<file path="src/rtl/rtc_timer_pkg.sv">
// Shared definitions for the rtc_timer slice: run-mode encodings, field
// width, BCD field limits and small BCD helpers.
package rtc_pkg;

  localparam int FIELD_W = 8;

  typedef enum logic [1:0] {
    MODE_CLOCK     = 2'b00,
    MODE_STOPWATCH = 2'b01,
    MODE_COUNTDOWN = 2'b10,
    MODE_HOLD      = 2'b11
  } mode_e;

  localparam logic [FIELD_W-1:0] BCD_LIM_99 = 8'h99;
  localparam logic [FIELD_W-1:0] BCD_LIM_59 = 8'h59;

  // Two-digit BCD to binary (0..99 for legal digits).
  function automatic logic [7:0] bcd2bin(input logic [7:0] b);
    return 8'(b[7:4]) * 8'd10 + 8'(b[3:0]);
  endfunction

  // Both digits legal and tens digit within the field's limit.
  function automatic logic bcd_ok(input logic [7:0] b, input logic [3:0] tens_max);
    return (b[3:0] <= 4'd9) && (b[7:4] <= tens_max);
  endfunction

endpackage

</file>
<file path="src/rtl/rtc_timer_bcd_field.sv">
// Two-digit BCD up/down counter, modulus MOD. Carry/borrow out is
// combinational so fields chain within one update edge; nxt exposes the
// value the field will take at the coming edge.
module bcd_field
  import rtc_pkg::*;
#(
  parameter int MOD = 100
) (
  input  logic               clk_50mhz,
  input  logic               rst,
  input  logic               en,
  input  logic               up,
  input  logic               load,
  input  logic [FIELD_W-1:0] load_val,
  output logic [FIELD_W-1:0] value,
  output logic [FIELD_W-1:0] nxt,
  output logic               co
);

  localparam int TOP = MOD - 1;
  localparam logic [7:0] TOP_BIN = 8'(TOP);
  localparam logic [7:0] TOP_BCD = {4'(TOP / 10), 4'(TOP % 10)};

  logic [FIELD_W-1:0] r_value;
  logic [FIELD_W-1:0] w_step;
  logic               w_at_top;
  logic               w_at_zero;

  assign w_at_top  = bcd2bin(r_value) >= TOP_BIN;
  assign w_at_zero = (r_value == '0);
  assign co        = en & (up ? w_at_top : w_at_zero);
  assign nxt       = load ? load_val : (en ? w_step : r_value);
  assign value     = r_value;

  // Digit-wise increment/decrement with wrap at the field modulus.
  always_comb begin
    w_step = r_value;
    if (up) begin
      if (w_at_top)                w_step = '0;
      else if (r_value[3:0] >= 4'd9) w_step = {r_value[7:4] + 4'd1, 4'd0};
      else                         w_step = {r_value[7:4], r_value[3:0] + 4'd1};
    end else begin
      if (w_at_zero)               w_step = TOP_BCD;
      else if (r_value[3:0] == 4'd0) w_step = {r_value[7:4] - 4'd1, 4'd9};
      else                         w_step = {r_value[7:4], r_value[3:0] - 4'd1};
    end
  end

  // Field register.
  always_ff @(posedge clk_50mhz or negedge rst) begin
    if (!rst) r_value <= '0;
    else      r_value <= nxt;
  end

endmodule

</file>
<file path="src/rtl/rtc_timer.sv">
// Centisecond real-time clock / stopwatch / countdown timer with BCD
// {HH,MM,SS,CC} output. Optional alarm compare is built when the macro
// RTC_TIMER_ALARM_EN is defined.
module rtc_timer
  import rtc_pkg::*;
#(
  parameter int CLK_HZ   = 50000000,
  parameter int TICK_HZ  = 100,
  parameter int HOUR_MOD = 24
) (
  input  logic        clk_50mhz,
  input  logic        rst,
  input  logic [1:0]  mode,
  input  logic        pause,
  input  logic        load,
  input  logic [31:0] load_val,
`ifdef RTC_TIMER_ALARM_EN
  input  logic [23:0] alarm_val,
  input  logic        alarm_en,
  output logic        alarm,
`endif
  output logic [31:0] out,
  output logic        tick,
  output logic        rollover,
  output logic        done
);

  localparam int DIV = CLK_HZ / TICK_HZ;
  localparam int PW  = (DIV > 1) ? $clog2(DIV) : 1;
  localparam logic [PW-1:0] PRESC_TOP = PW'(DIV - 1);
  localparam logic [7:0] HOUR_MOD_BIN = 8'(HOUR_MOD);
  localparam logic [7:0] HH_TOP_BIN   = 8'(HOUR_MOD - 1);

  logic [PW-1:0] r_presc;
  logic          r_tick, r_roll, r_done;
  logic [1:0]    r_mode_q;

  logic w_clk, w_sw, w_cd, w_running, w_update, w_adv, w_up;
  logic w_sat, w_zero, w_sw_done, w_cd_done, w_hh_wrap;
  logic [7:0] w_ld_cc, w_ld_ss, w_ld_mm, w_ld_hh;
  logic [7:0] w_cc, w_ss, w_mm, w_hh;
  logic [7:0] w_cc_nxt, w_ss_nxt, w_mm_nxt, w_hh_nxt;
  logic w_cc_co, w_ss_co, w_mm_co, w_hh_co;
  logic w_hh_load;
  logic [7:0] w_hh_load_val;
  logic [31:0] w_out_nxt;

  assign w_clk     = (mode == MODE_CLOCK);
  assign w_sw      = (mode == MODE_STOPWATCH);
  assign w_cd      = (mode == MODE_COUNTDOWN);
  assign w_running = !pause && (mode != MODE_HOLD);
  assign w_update  = (r_presc == PRESC_TOP) && w_running && !load;
  assign w_up      = !w_cd;

  assign out       = {w_hh, w_mm, w_ss, w_cc};
  assign w_out_nxt = {w_hh_nxt, w_mm_nxt, w_ss_nxt, w_cc_nxt};
  assign w_sat     = (out == {BCD_LIM_99, BCD_LIM_59, BCD_LIM_59, BCD_LIM_99});
  assign w_zero    = (out == '0);

  // Saturated stopwatch and empty countdown still tick but do not move.
  assign w_adv     = w_update && !(w_sw && w_sat) && !(w_cd && w_zero);
  assign w_sw_done = w_update && w_sw && w_sat;
  assign w_cd_done = w_update && w_cd && (w_out_nxt == '0);

  // Illegal load fields collapse to 00; hour limit only applies to the clock.
  assign w_ld_cc = bcd_ok(load_val[7:0],   BCD_LIM_99[7:4]) ? load_val[7:0]   : '0;
  assign w_ld_ss = bcd_ok(load_val[15:8],  BCD_LIM_59[7:4]) ? load_val[15:8]  : '0;
  assign w_ld_mm = bcd_ok(load_val[23:16], BCD_LIM_59[7:4]) ? load_val[23:16] : '0;
  assign w_ld_hh = (!bcd_ok(load_val[31:24], BCD_LIM_99[7:4]) ||
                    (w_clk && (bcd2bin(load_val[31:24]) >= HOUR_MOD_BIN))) ? '0 : load_val[31:24];

  // Hours field counts to 99; clock mode wraps it early by loading 00.
  assign w_hh_wrap     = w_mm_co && w_clk && (bcd2bin(w_hh) >= HH_TOP_BIN);
  assign w_hh_load     = load || w_hh_wrap;
  assign w_hh_load_val = load ? w_ld_hh : 8'h00;

  bcd_field #(.MOD(100)) u_cc (
    .clk_50mhz(clk_50mhz), .rst(rst), .en(w_adv), .up(w_up), .load(load),
    .load_val(w_ld_cc), .value(w_cc), .nxt(w_cc_nxt), .co(w_cc_co)
  );

  bcd_field #(.MOD(60)) u_ss (
    .clk_50mhz(clk_50mhz), .rst(rst), .en(w_cc_co), .up(w_up), .load(load),
    .load_val(w_ld_ss), .value(w_ss), .nxt(w_ss_nxt), .co(w_ss_co)
  );

  bcd_field #(.MOD(60)) u_mm (
    .clk_50mhz(clk_50mhz), .rst(rst), .en(w_ss_co), .up(w_up), .load(load),
    .load_val(w_ld_mm), .value(w_mm), .nxt(w_mm_nxt), .co(w_mm_co)
  );

  bcd_field #(.MOD(100)) u_hh (
    .clk_50mhz(clk_50mhz), .rst(rst), .en(w_mm_co), .up(w_up), .load(w_hh_load),
    .load_val(w_hh_load_val), .value(w_hh), .nxt(w_hh_nxt), .co(w_hh_co)
  );

  // Prescaler: cleared by load or update, frozen while paused or holding.
  always_ff @(posedge clk_50mhz or negedge rst) begin
    if (!rst)           r_presc <= '0;
    else if (load)      r_presc <= '0;
    else if (w_update)  r_presc <= '0;
    else if (w_running) r_presc <= r_presc + PW'(1);
  end

  // Tick and rollover pulses land with the updated time value.
  always_ff @(posedge clk_50mhz or negedge rst) begin
    if (!rst) begin
      r_tick <= 1'b0;
      r_roll <= 1'b0;
    end else begin
      r_tick <= w_update;
      r_roll <= w_clk && (w_hh_wrap || w_hh_co);
    end
  end

  // done: set by saturation/zero, cleared by load, clock mode or mode change.
  always_ff @(posedge clk_50mhz or negedge rst) begin
    if (!rst) begin
      r_done   <= 1'b0;
      r_mode_q <= MODE_CLOCK;
    end else begin
      r_mode_q <= mode;
      if (load || w_clk)              r_done <= 1'b0;
      else if (w_sw_done || w_cd_done) r_done <= 1'b1;
      else if (mode != r_mode_q)      r_done <= 1'b0;
    end
  end

  assign tick     = r_tick;
  assign rollover = r_roll;
  assign done     = r_done;

`ifdef RTC_TIMER_ALARM_EN
  logic r_alarm;

  // Alarm fires on the clock-mode update that lands on HH:MM:SS.00.
  always_ff @(posedge clk_50mhz or negedge rst) begin
    if (!rst) r_alarm <= 1'b0;
    else      r_alarm <= w_update && w_clk && alarm_en &&
                         (w_out_nxt[31:8] == alarm_val) && (w_out_nxt[7:0] == 8'h00);
  end

  assign alarm = r_alarm;
`endif

endmodule

</file>
<file path="config.mk">
export PLATFORM = ihp-sg13g2
export DESIGN_NAME = rtc_timer
export DESIGN_NICKNAME = d
export VERILOG_FILES = /design/src/rtl/rtc_timer_pkg.sv /design/src/rtl/rtc_timer_bcd_field.sv /design/src/rtl/rtc_timer.sv
export SDC_FILE = /design/constraint.sdc
export NUM_CORES = 1
export LEC_CHECK = 0
export ABC_CLOCK_PERIOD_IN_PS = 3100
export BUFFER_PORTS_ARGS = -buffer_cell sg13g2_buf_2
export CELL_PAD_IN_SITES_DETAIL_PLACEMENT = 0
export CELL_PAD_IN_SITES_GLOBAL_PLACEMENT = 1
export CORE_MARGIN = 24
export CORE_UTILIZATION = 50
export CTS_CLUSTER_SIZE = 6
export DETAILED_ROUTE_END_ITERATION = 8
export PLACE_DENSITY = 0.95
export SLEW_MARGIN = 40
export SYNTH_ARGS = -nofsm -noshare
export SYNTH_HDL_FRONTEND = slang
export SYNTH_SLANG_ARGS = --single-unit
</file>
<file path="constraint.sdc">
create_clock -name clk_50mhz -period 3.1 [get_ports clk_50mhz]
set_clock_uncertainty 0.05 [all_clocks]
set_input_delay 0.155 -clock clk_50mhz [delete_from_list [all_inputs] [get_ports clk_50mhz]]
set_output_delay 0.155 -clock clk_50mhz [all_outputs]
set_load 0.01 [all_outputs]
</file>
# After elaboration in Yosys (flattened, before gate mapping)
# Index checks and enable logic that the tools add are counted.
# Widths: inputs -> output; s select.
# classes
add_sub_neg	22
n_mul	5
n_lt_le_gt_ge	18
n_eq_ne	6
n_mux	43
bitwise	4
reduce_logical	42
# ops
cell	n
$mux 8	33
$logic_not 32->1	2
$mux 19	3
$add 8x4->8	5
$mul 4x3->7 const B	5
$add 4x1->4 const B	8
$eq 32x32->1 const B	1
$logic_not 8->1	4
$sub 4x1->4 const B	8
$le 4x4->1 const B	6
$add 19x1->19 const B	1
$eq 19x19->1 const B	1
$logic_and 1x1->1	19
$ge 4x4->1 const B	4
$ge 8x5->1 const B	2
$ge 8x6->1 const B	2
$ge 8x7->1 const B	2
$logic_not 4->1	4
$le 4x3->1 const B	2
$mux 1	7
$reduce_bool 3->1	2
$logic_not 1->1	5
$logic_or 1x1->1	5
$and 1x1->1	4
5 further kinds	5
# word_totals
register_bits	56
elab_cells	149

# Depth between registers and ports, before layout
# Gate-level depths: netlist of the first run.
# depth
depth_word	18
depth_mapped	16
depth_no_buf	12

# Modules after synthesis
# From an unflattened synthesis of the first run, not the netlist that was laid out.
# hier_totals
cells_unflattened	676
hier_area_um2	9033.3
# modules_own_cells
module	n_inst	cells_each	area_each_um2	seq_area_each_um2
bcd_field (u_cc ...)	2	127	1603.8	391.9
rtc_timer	1	212	3042.7	1175.7
bcd_field (u_mm ...)	2	105	1391.5	391.9

# Worst setup path after synthesis of the first run
# No wires, ideal clock.
# synth_timing
kind	reg2reg
startpoint	register u_cc.r_value[1] (netlist: u_cc.value[1])
endpoint	register r_done (netlist: done)
setup_ns	0.129
t_arrival_ns	1.900
required_time_ns	2.921
slack_ns	1.021
path_stages_with_launch	15
synth_period_minus_slack_ns	2.079
cell_sequence	dfrbpq_1 > buf_16 > nor3_2 > nand4_1 > or4_1 > buf_4 > nand4_1 > or2_1 > buf_8 > or3_1 > nand3_1 > nor4_1 > and4_1 > nand4_1 > o21ai_1
# synth_via
word_cells_on_any_way	42
# synth_rtl
element	line	text
from (decl)	rtc_timer_bcd_field.sv:24	logic [FIELD_W-1:0] r_value;
from (signal assigned)	rtc_timer_bcd_field.sv:52	else r_value <= nxt;
parallel branches: the longest is 5 deep, another holds $add 8x4->8	n/a	
$and 1x1->1 * (2 in series)	rtc_timer_bcd_field.sv:31	assign co = en & (up ? w_at_top : w_at_zero);
$mux 8 * (2 in series)	rtc_timer_bcd_field.sv:32	assign nxt = load ? load_val : (en ? w_step : r_value);
named net u_mm.nxt[0]	rtc_timer_bcd_field.sv:16	output logic [FIELD_W-1:0] nxt,
$logic_not 32->1 *	rtc_timer.sv:63	assign w_cd_done = w_update && w_cd && (w_out_nxt == '0);
$logic_and 1x1->1 *	rtc_timer.sv:63	
$logic_or 1x1->1 *	rtc_timer.sv:124	else if (w_sw_done || w_cd_done) r_done <= 1'b1;
$mux 1	rtc_timer.sv:124	
$mux 1	rtc_timer.sv:123	if (load || w_clk) r_done <= 1'b0;
to (signal assigned)	rtc_timer.sv:123	
to (signal assigned)	rtc_timer.sv:124	
to (signal assigned)	rtc_timer.sv:125	else if (mode != r_mode_q) r_done <= 1'b0;
to (decl)	rtc_timer.sv:35	logic r_tick, r_roll, r_done;
# Mark *: on every way through the listed nets, which the timed path passes.
# A chain may end at the register's enable or synchronous reset.

# Worst setup path in the final report of the first run
# layout_timing
startpoint	register u_hh.r_value[4] (netlist: u_hh.value[4])
endpoint	register r_done (netlist: done)
# layout_via
elab_chain_len	17
word_cells_on_any_way	41
# layout_lines
element	line
from (decl)	rtc_timer_bcd_field.sv:24
from (signal assigned)	rtc_timer_bcd_field.sv:52
parallel branches: the longest is 11 deep, another holds $add 8x4->8	n/a
$mux 8 *	rtc_timer_bcd_field.sv:32
named net u_hh.nxt[6]	rtc_timer_bcd_field.sv:16
$logic_not 32->1 *	rtc_timer.sv:63
$logic_and 1x1->1 *	rtc_timer.sv:63
$logic_or 1x1->1 *	rtc_timer.sv:124
$mux 1	rtc_timer.sv:124
$mux 1	rtc_timer.sv:123
# Marked as above.

==> qor.csv, run 1 <==
metric,value,unit
wl_metal2,11.6,mm
cts_tree,done,
rsz0062_at_grt,false,
synth_top_cell_area_share,0.280,
drv_fanout,0,
setup_viol,0,
seq_area_frac_synth,0.280,
finalCriticalPeriod,2.87,ns
cts.path.max_buffers,2,
yosysUniqueCellTypes,39,
ys_ff_latch,56,
drive_gt1_frac,0.119,
metal4_length,1.61,mm
grt_max_degree,9,
place.gp.congestion,0.590,
syn_to_final_growth,5.26,%
grt_pass1_wl,39.3,mm
num-fill-cells,1123,
grtUsageTotal,0.0924,
maxSlewViolCount,0,
h-tree-depth,3,
synth_flop_cell,dfrbpq_1,
postCtsHoldBufs,0,
dp_hpwl,20.0,mm
cts_root_buf,buf_8,
clk_latency,0.18,ns
pre_cts_ws,0.333,ns
fmax,349,MHz
tapCellCount,0,
timing.hold.ws,0.0644,ns
vias,6119,
postLayoutCellArea,10300,µm²
post_synth.cell_area_avg,12.8,µm²
drc,0,
arrival,2.87,ns
required,3.10,ns
port_buffers,72,
fin_tns_setup,0,ns
placed_cells,830,
ctsResizeCount,0,
cts_setup_buffers,0,
core,19000,µm²
finalHoldViolCount,0,
post-route-worst-setup-slack,0.233,ns
crit_path_end_kind,flop,
maxSlewHeadroom,0.807,
diodes,0,
synth_compound_area_frac,0.218,
synth_area_leaders,"dfrbpq_1, o21ai_1, nor2_1",
first_pass_iters,5,
nets,879,
antenna_found_initial,0,
final_cells,839,
die_y,188,µm
ant_nets,0,
p_total,1.87,mW
synth_largest_area_cell,dfrbpq_1,
yosysWarningCount,1,
tightest_slew,0.485,ns
hold_class,input pin to flop,
path_max_fanout,8,
critPathLaunchType,flop,
clkSinkCount,56,
max-cap-violations,0,
p_leak,584,nW
grt-ovfl-total,0,
syn_inst,766,
dieArea,35300,µm²
period_share,0.925,
synth_comb_area_leader,simple AND/OR/NAND/NOR gates,
synth_nets,804,
place_area,10100,µm²
synth_mux_area_frac,0.0224,
ir_drop,2.88,mV
start_util,0.515,
synthSimpleGateAreaFrac,0.349,
die_x,188,µm
avgRoutedWirePerCell,29.5,µm
synth-xor-area-share,0.0252,
critical_path_class,flop to flop,
rows,36,
vias_per_cell,7.29,
cts_buffers,9,
grt_pass1_vias,5968,
finish.utilization,0.542,
register_area,2740,µm²
power_density,181,nW/µm²
multi_input_area,6010,µm²
synth_area,9800,µm²
dr_wl_metal3,11.5,mm
path_clk_slew,0.03,ns
ios,73,
status,finished clean,
drt_iter0_markers,570,
wl,24.8,mm
-- cell usage in the layout (no fill, tap or decap), types with 15 or more instances in the layout --
cell / n
nor4_1: 23
o21ai_1: 82
a21oi_1: 46
nand3_1: 29
nand2_1: 69
buf_2: 74
nand4_1: 24
and2_1: 15
nor3_1: 34
a21o_1: 24
nor2b_1: 19
a221oi_1: 20
buf_1: 71
nor2_1: 78
dfrbpq_1: 56
a22oi_1: 32
nand2b_1: 17
inv_1: 25
-- metal layers --
layer | GRT usage | up-vias | part of all wire
Metal5 | 0.000685 | - | 0.0026
Metal4 | 0.00299 | 6 | 0.065
Metal3 | 0.150 | 333 | 0.47
Metal2 | 0.224 | 2850 | 0.47
Metal1 | - | 2930 | -
-- registers in the layout (all words and copies together), names as in the netlist --
name	count
r_mode_q	2
u_hh.value	8
u_cc.value	8
tick	1
u_mm.value	8
done	1
u_ss.value	8
rollover	1
r_presc	19
-- power by group --
part	switching, mW	internal [mW]
clock	0.180	0.214
sequential	0.0320	1.02
combinational	0.267	0.155
total	0.479	1.39
-- path summary, 6_finish.rpt --
path,to,from,cells after the start,slack (ns)
max in group asynchronous,u_ss.value[0],rst,4,2.03
setup reg to reg,done,u_hh.value[4],12,0.23
hold reg to reg,r_presc[15],r_presc[15],2,0.28
setup / recovery,done,u_hh.value[4],12,0.23
min in group asynchronous,rollover,rst,1,0.17
hold / removal,r_mode_q[0],mode[0],1,0.06
-- cells by family (layout without fill, tap and decap cells) --
family          Yosys count  after routing
mux                      11             11
flops                    56             56
xor+xnor                 17             17
simple gates            368            368
compound gates          206            206
buf+inv                 108            181
-- cell type report --
cell class	instances	area share
multi-input combinational	602	0.583
sequential	56	0.266
timing repair buffer	145	0.115
clock buffer	9	0.0206
inverter	27	0.0150
-- cell usage after synthesis (7+ instances only) --
cell type / number
o21ai_1: 82
nor2_1: 78
nand2_1: 69
dfrbpq_1: 56
a21oi_1: 46
buf_1: 40
nor3_1: 34
a22oi_1: 32
nand3_1: 29
inv_1: 25
a21o_1: 24
nand4_1: 24
nor4_1: 23
buf_4: 22
a221oi_1: 20
nor2b_1: 19
nand2b_1: 17
and2_1: 15
buf_2: 15
or2_1: 11
and3_1: 10
mux2_1: 10
xor2_1: 10
and4_1: 8
nand3b_1: 7
xnor2_1: 7
-- critical path, cell delays in order (launching register included) --
cell      delay, ns
dfrbpq_1       0.27
buf_1          0.17
nand3_1        0.12
a221oi_1       0.41
or2_1          0.23
nand3_1        0.10
a221oi_1       0.44
nor2_1         0.18
a221oi_1       0.23
o21ai_1        0.16
nor3_2         0.13
nand4_1        0.14
o21ai_1        0.10
Note: power is estimated with default switching activity, not from simulation.
==> inputs of run 2 (changes only) <==
Settings changed: CTS_CLUSTER_DIAMETER set to 60, REMOVE_ABC_BUFFERS set to 1.
==> run 2 against run 1 <==
  * Clock power barely moved
  * Critical path depth fell by 1
  * Cell area fell by 0.32%
  * Combinational power rose by 1%
==> qor.csv, run 2 (synthesis results as in run 1) <==
metric,value,unit
grt_max_degree,9,
path_clk_slew,0.04,ns
crit_path_end_kind,flop,
crit_chain,nand3_1 > a221oi_1 > or2_1 > nand3_1 > a221oi_1 > o21ai_1 > nand4_1 > a21oi_1 > nor4_1 > nand4_1 > o21ai_1,
dieArea,35300,µm²
grtUsagemetal4,0.00174,
grtUsageTotal,0.0929,
finalCriticalPeriod,2.75,ns
p_leak,576,nW
avgRoutedWirePerCell,30.2,µm
grt-ovfl-total,0,
critPathLaunchType,flop,
finalHoldViolCount,0,
cts_tree,done,
drive_gt1_frac,0.117,
grt_pass1_vias,5829,
antenna_found_initial,0,
drc,0,
ff2ff_setup_slack,0.35,ns
h-tree-depth,3,
clk_latency,0.18,ns
grt_pass1_wl,39.2,mm
diodes,0,
port_buffers,72,
die_y,188,µm
die_x,188,µm
drt_iter0_markers,611,
period_share,0.889,
clkSinkCount,56,
maxSlewViolCount,0,
rsz0062_at_grt,false,
arrival,2.76,ns
fmax,363,MHz
hold_class,input pin to flop,
first_pass_iters,4,
largest_register_ffs,19,
nets,875,
ant_nets,0,
mostFrequentLayoutCell,o21ai_1,
ir_drop,2.86,mV
core,19000,µm²
fin_tns_setup,0,ns
slowest_delay,0.46,ns
wl,25.2,mm
vias_per_cell,7.42,
cts_root_buf,buf_8,
postLayoutCellArea,10300,µm²
ctsResizeCount,0,
postCtsHoldBufs,0,
tightest_slew,0.502,ns
setup_viol,0,
ios,73,
critical_path_class,flop to flop,
cts.path.max_buffers,2,
tapCellCount,0,
busiest_layer,Metal2,
use_metal3,0.146,
required,3.10,ns
final_cell_mix,"o21ai_1, nor2_1, buf_2",
syn_to_final_growth,4.93,%
worst_path_max_delay_cell,a221oi_1,
rows,36,
largest_register,r_presc,
metal2_usage,0.233,
start_util,0.515,
vias,6197,
cts_buffers,9,
path_max_fanout,8,
cts_setup_buffers,0,
place.gp.congestion,0.555,
power_density,182,nW/µm²
max-cap-violations,0,
dp_hpwl,20.3,mm
status,finished clean,
drv_fanout,0,
maxSlewHeadroom,0.800,
place_area,10100,µm²
==> run 2: cell count changes in the layout (fill, tap and decap cells not counted) <==
| cell | before | now |
|---|---|---|
| buf_1 | 71 | 69 |
| buf_2 | 74 | 72 |
==> run 2: worst paths after layout <==
path / cells after the start / to / startpoint
max: 11 / done / u_hh.value[1]
max reg2reg: 11 / done / u_hh.value[1]
max in group asynchronous: 4 / u_mm.value[1] / rst
min reg2reg: 2 / r_presc[15] / r_presc[15]
min in group asynchronous: 1 / r_presc[13] / rst
min: 1 / r_mode_q[1] / mode[1]
==> run 2: layout make-up <==
| cell class | instances | area, µm² |
|---|---|---|
| inverters | 27 | 154 |
| clock buffers | 9 | 212 |
| repair buffers | 141 | 1150 |
| flip-flops and latches | 56 | 2740 |
| fillers | 1166 | 8730 |
| multi-input cells | 602 | 6010 |
==> run 2: where the power goes <==
part | internal [mW] | switching, mW
clock network | 0.214 | 0.182
logic | 0.154 | 0.272
registers | 1.02 | 0.0313
==> run 2: critical path: cells and delay by family, from the launching register on <==
family          cells  cell delay [ns]
compound gates      5             1.32
flops               1             0.29
simple gates        6             0.98
==> run 2: metal layers <==
metal   share of wire  wire length [µm]
Metal5         0.0033                84
Metal2           0.47             11900
Metal3           0.45             11300
Metal4          0.076              1920
==> run 2: per-stage QoR <==
stage | util | hold WS (ns) | instances | worst slack, ns | total power, mW
6_report | 0.541 | 0.0681 | 835 | 0.345 | 1.87
5_1_grt | 0.541 | 0.0554 | 835 | 0.141 | 1.94
4_1_cts | 0.541 | 0.0576 | 835 | 0.416 | 1.87
3_5_place_dp | 0.530 | 0.249 | 826 | 0.431 | 1.47
3_3_place_gp | 0.530 | 0.243 | 826 | 0.484 | 1.46
2_1_floorplan | - | 0.137 | 685 | 0.381 | 1.30
==> inputs of run 3 (changes only) <==
Settings changed: CORE_ASPECT_RATIO set to 1.75, CORE_UTILIZATION 50 to 51, CTS_BUF_LIST set to sg13g2_buf_8, PLACE_DENSITY 0.95 to unset, PLACE_DENSITY_LB_ADDON set to 0.1.
==> run 3 against run 2 <==
  * Flip-flop and latch count is the same
  * Worst setup slack gained 0.063 ns
  * Cell area grew 0.65%
  * Routed wire length grew 11%
  * Sequential power is essentially flat
  * Worst hold slack lost 0.0069 ns
  * Final cell count grew 1.1%
  * Utilization grew 1.6 points
==> qor.csv, run 3 (synthesis results as in run 1) <==
metric,value,unit
period_share,0.868,
maxSlewViolCount,0,
port_buffers,72,
avgRoutedWirePerCell,33.1,µm
first_pass_iters,5,
ios,73,
cts_setup_buffers,0,
finish.utilization,0.557,
arrival,2.69,ns
grtUsageTotal,0.105,
tapCellCount,0,
cts.path.max_buffers,2,
clk_latency,0.18,ns
drv_fanout,0,
fin_tns_setup,0,ns
placed_cells,835,
largest_register_ffs,19,
status,finished clean,
ctsResizeCount,0,
max-cap-violations,0,
finalCriticalPeriod,2.69,ns
crit_path_end_kind,flop,
grt_pass1_wl,41.9,mm
p_comb_frac,0.234,
path_max_fanout,7,
diodes,0,
power_density,181,nW/µm²
drt_iter0_markers,549,
clkSinkCount,56,
switching_share,0.258,
critical_path_class,flop to flop,
p_leak,549,nW
pwr-share-seq,0.561,
ir_drop,4.17,mV
power_switching,0.482,mW
maxSlewHeadroom,0.776,
path_clk_slew,0.03,ns
final_cell_mix,"o21ai_1, nor2_1, buf_1",
fmax,372,MHz
ant_nets,0,
start_util,0.527,
vias,6545,
syn_to_final_growth,5.61,%
dieArea,35300,µm²
drive_gt1_frac,0.117,
vias_per_cell,7.75,
nets,884,
antenna_found_initial,0,
rsz0062_at_grt,false,
drc,0,
h-tree-depth,3,
critPathLaunchType,flop,
cts_buffers,9,
wl,28.0,mm
tightest_slew,0.561,ns
finalHoldViolCount,0,
cts_tree,done,
setup_viol,0,
core,18600,µm²
grt_max_degree,9,
largest_register,r_presc,
place.gp.congestion,0.545,
dp_hpwl,23.4,mm
required,3.10,ns
cts_root_buf,buf_8,
power_frac_clock,0.204,
grt_pass1_vias,5772,
hold_class,input pin to flop,
mostFrequentLayoutCell,o21ai_1,
die_x,153,µm
grt-ovfl-total,0,
intPower,1.39,mW
postCtsHoldBufs,0,
final_cells,844,
die_y,231,µm
rows,47,
==> run 3: cell types whose count changed in the layout (fill, tap and decap cells not counted) <==
cell   previous run  this run
buf_2            72        73
buf_1            69        77
==> run 3: worst paths after layout <==
kind | startpoint | to | slack, ns | depth (start not counted)
hold / removal | mode[1] | r_mode_q[1] | 0.06 | 1
min in group asynchronous | rst | r_presc[9] | 0.17 | 1
setup / recovery | u_hh.value[3] | done | 0.41 | 12
hold reg to reg | r_presc[13] | r_presc[13] | 0.30 | 2
setup reg to reg | u_hh.value[3] | done | 0.41 | 12
max in group asynchronous | rst | r_mode_q[1] | 2.09 | 4
==> run 3: layer usage <==
metal / wire length, µm / vias to the layer above / GRT usage
Metal1: - / 2950 / -
Metal2: 14400 / 3053 / 0.308
Metal3: 9550 / 540 / 0.121
Metal4: 3970 / 2 / 0.0140
Metal5: 10 / - / 0
==> run 3: power by group through the flow <==
stage          Combinational [mW]  Sequential [mW]  Clock [mW]
3_5_place_dp                0.430             1.06           0
5_1_grt                     0.476             1.05       0.411
6_report                    0.438             1.05       0.382
4_1_cts                     0.432             1.05       0.387
3_3_place_gp                0.423             1.06           0
2_1_floorplan               0.223             1.08           0
==> run 3: final cells by class <==
class / instances / area [µm²]
clock buffers: 9 / 212
inverters: 27 / 154
repair buffers: 150 / 1220
multi-input cells: 602 / 6010
flip-flops and latches: 56 / 2740
fillers: 1117 / 8240
==> run 3: per-stage QoR <==
step | hold slack (ns) | setup WS [ns] | area [µm²] | total power [mW]
final | 0.0611 | 0.408 | 10300 | 1.87
after global routing | 0.0372 | 0.237 | 10300 | 1.94
after CTS | 0.0408 | 0.473 | 10300 | 1.87
after detailed placement | 0.244 | 0.474 | 10100 | 1.49
after global placement | 0.237 | 0.466 | 10100 | 1.48
after floorplan | 0.137 | 0.381 | 8910 | 1.30
==> run 3: critical path: stages (launching register included) <==
cell      delay, ns
dfrbpq_1       0.25
buf_1          0.22
inv_1          0.19
a221oi_1       0.21
or2_1          0.17
nand3_1        0.10
a221oi_1       0.50
nor2_1         0.20
a221oi_1       0.23
o21ai_1        0.14
nor3_2         0.12
nand4_1        0.10
o21ai_1        0.09
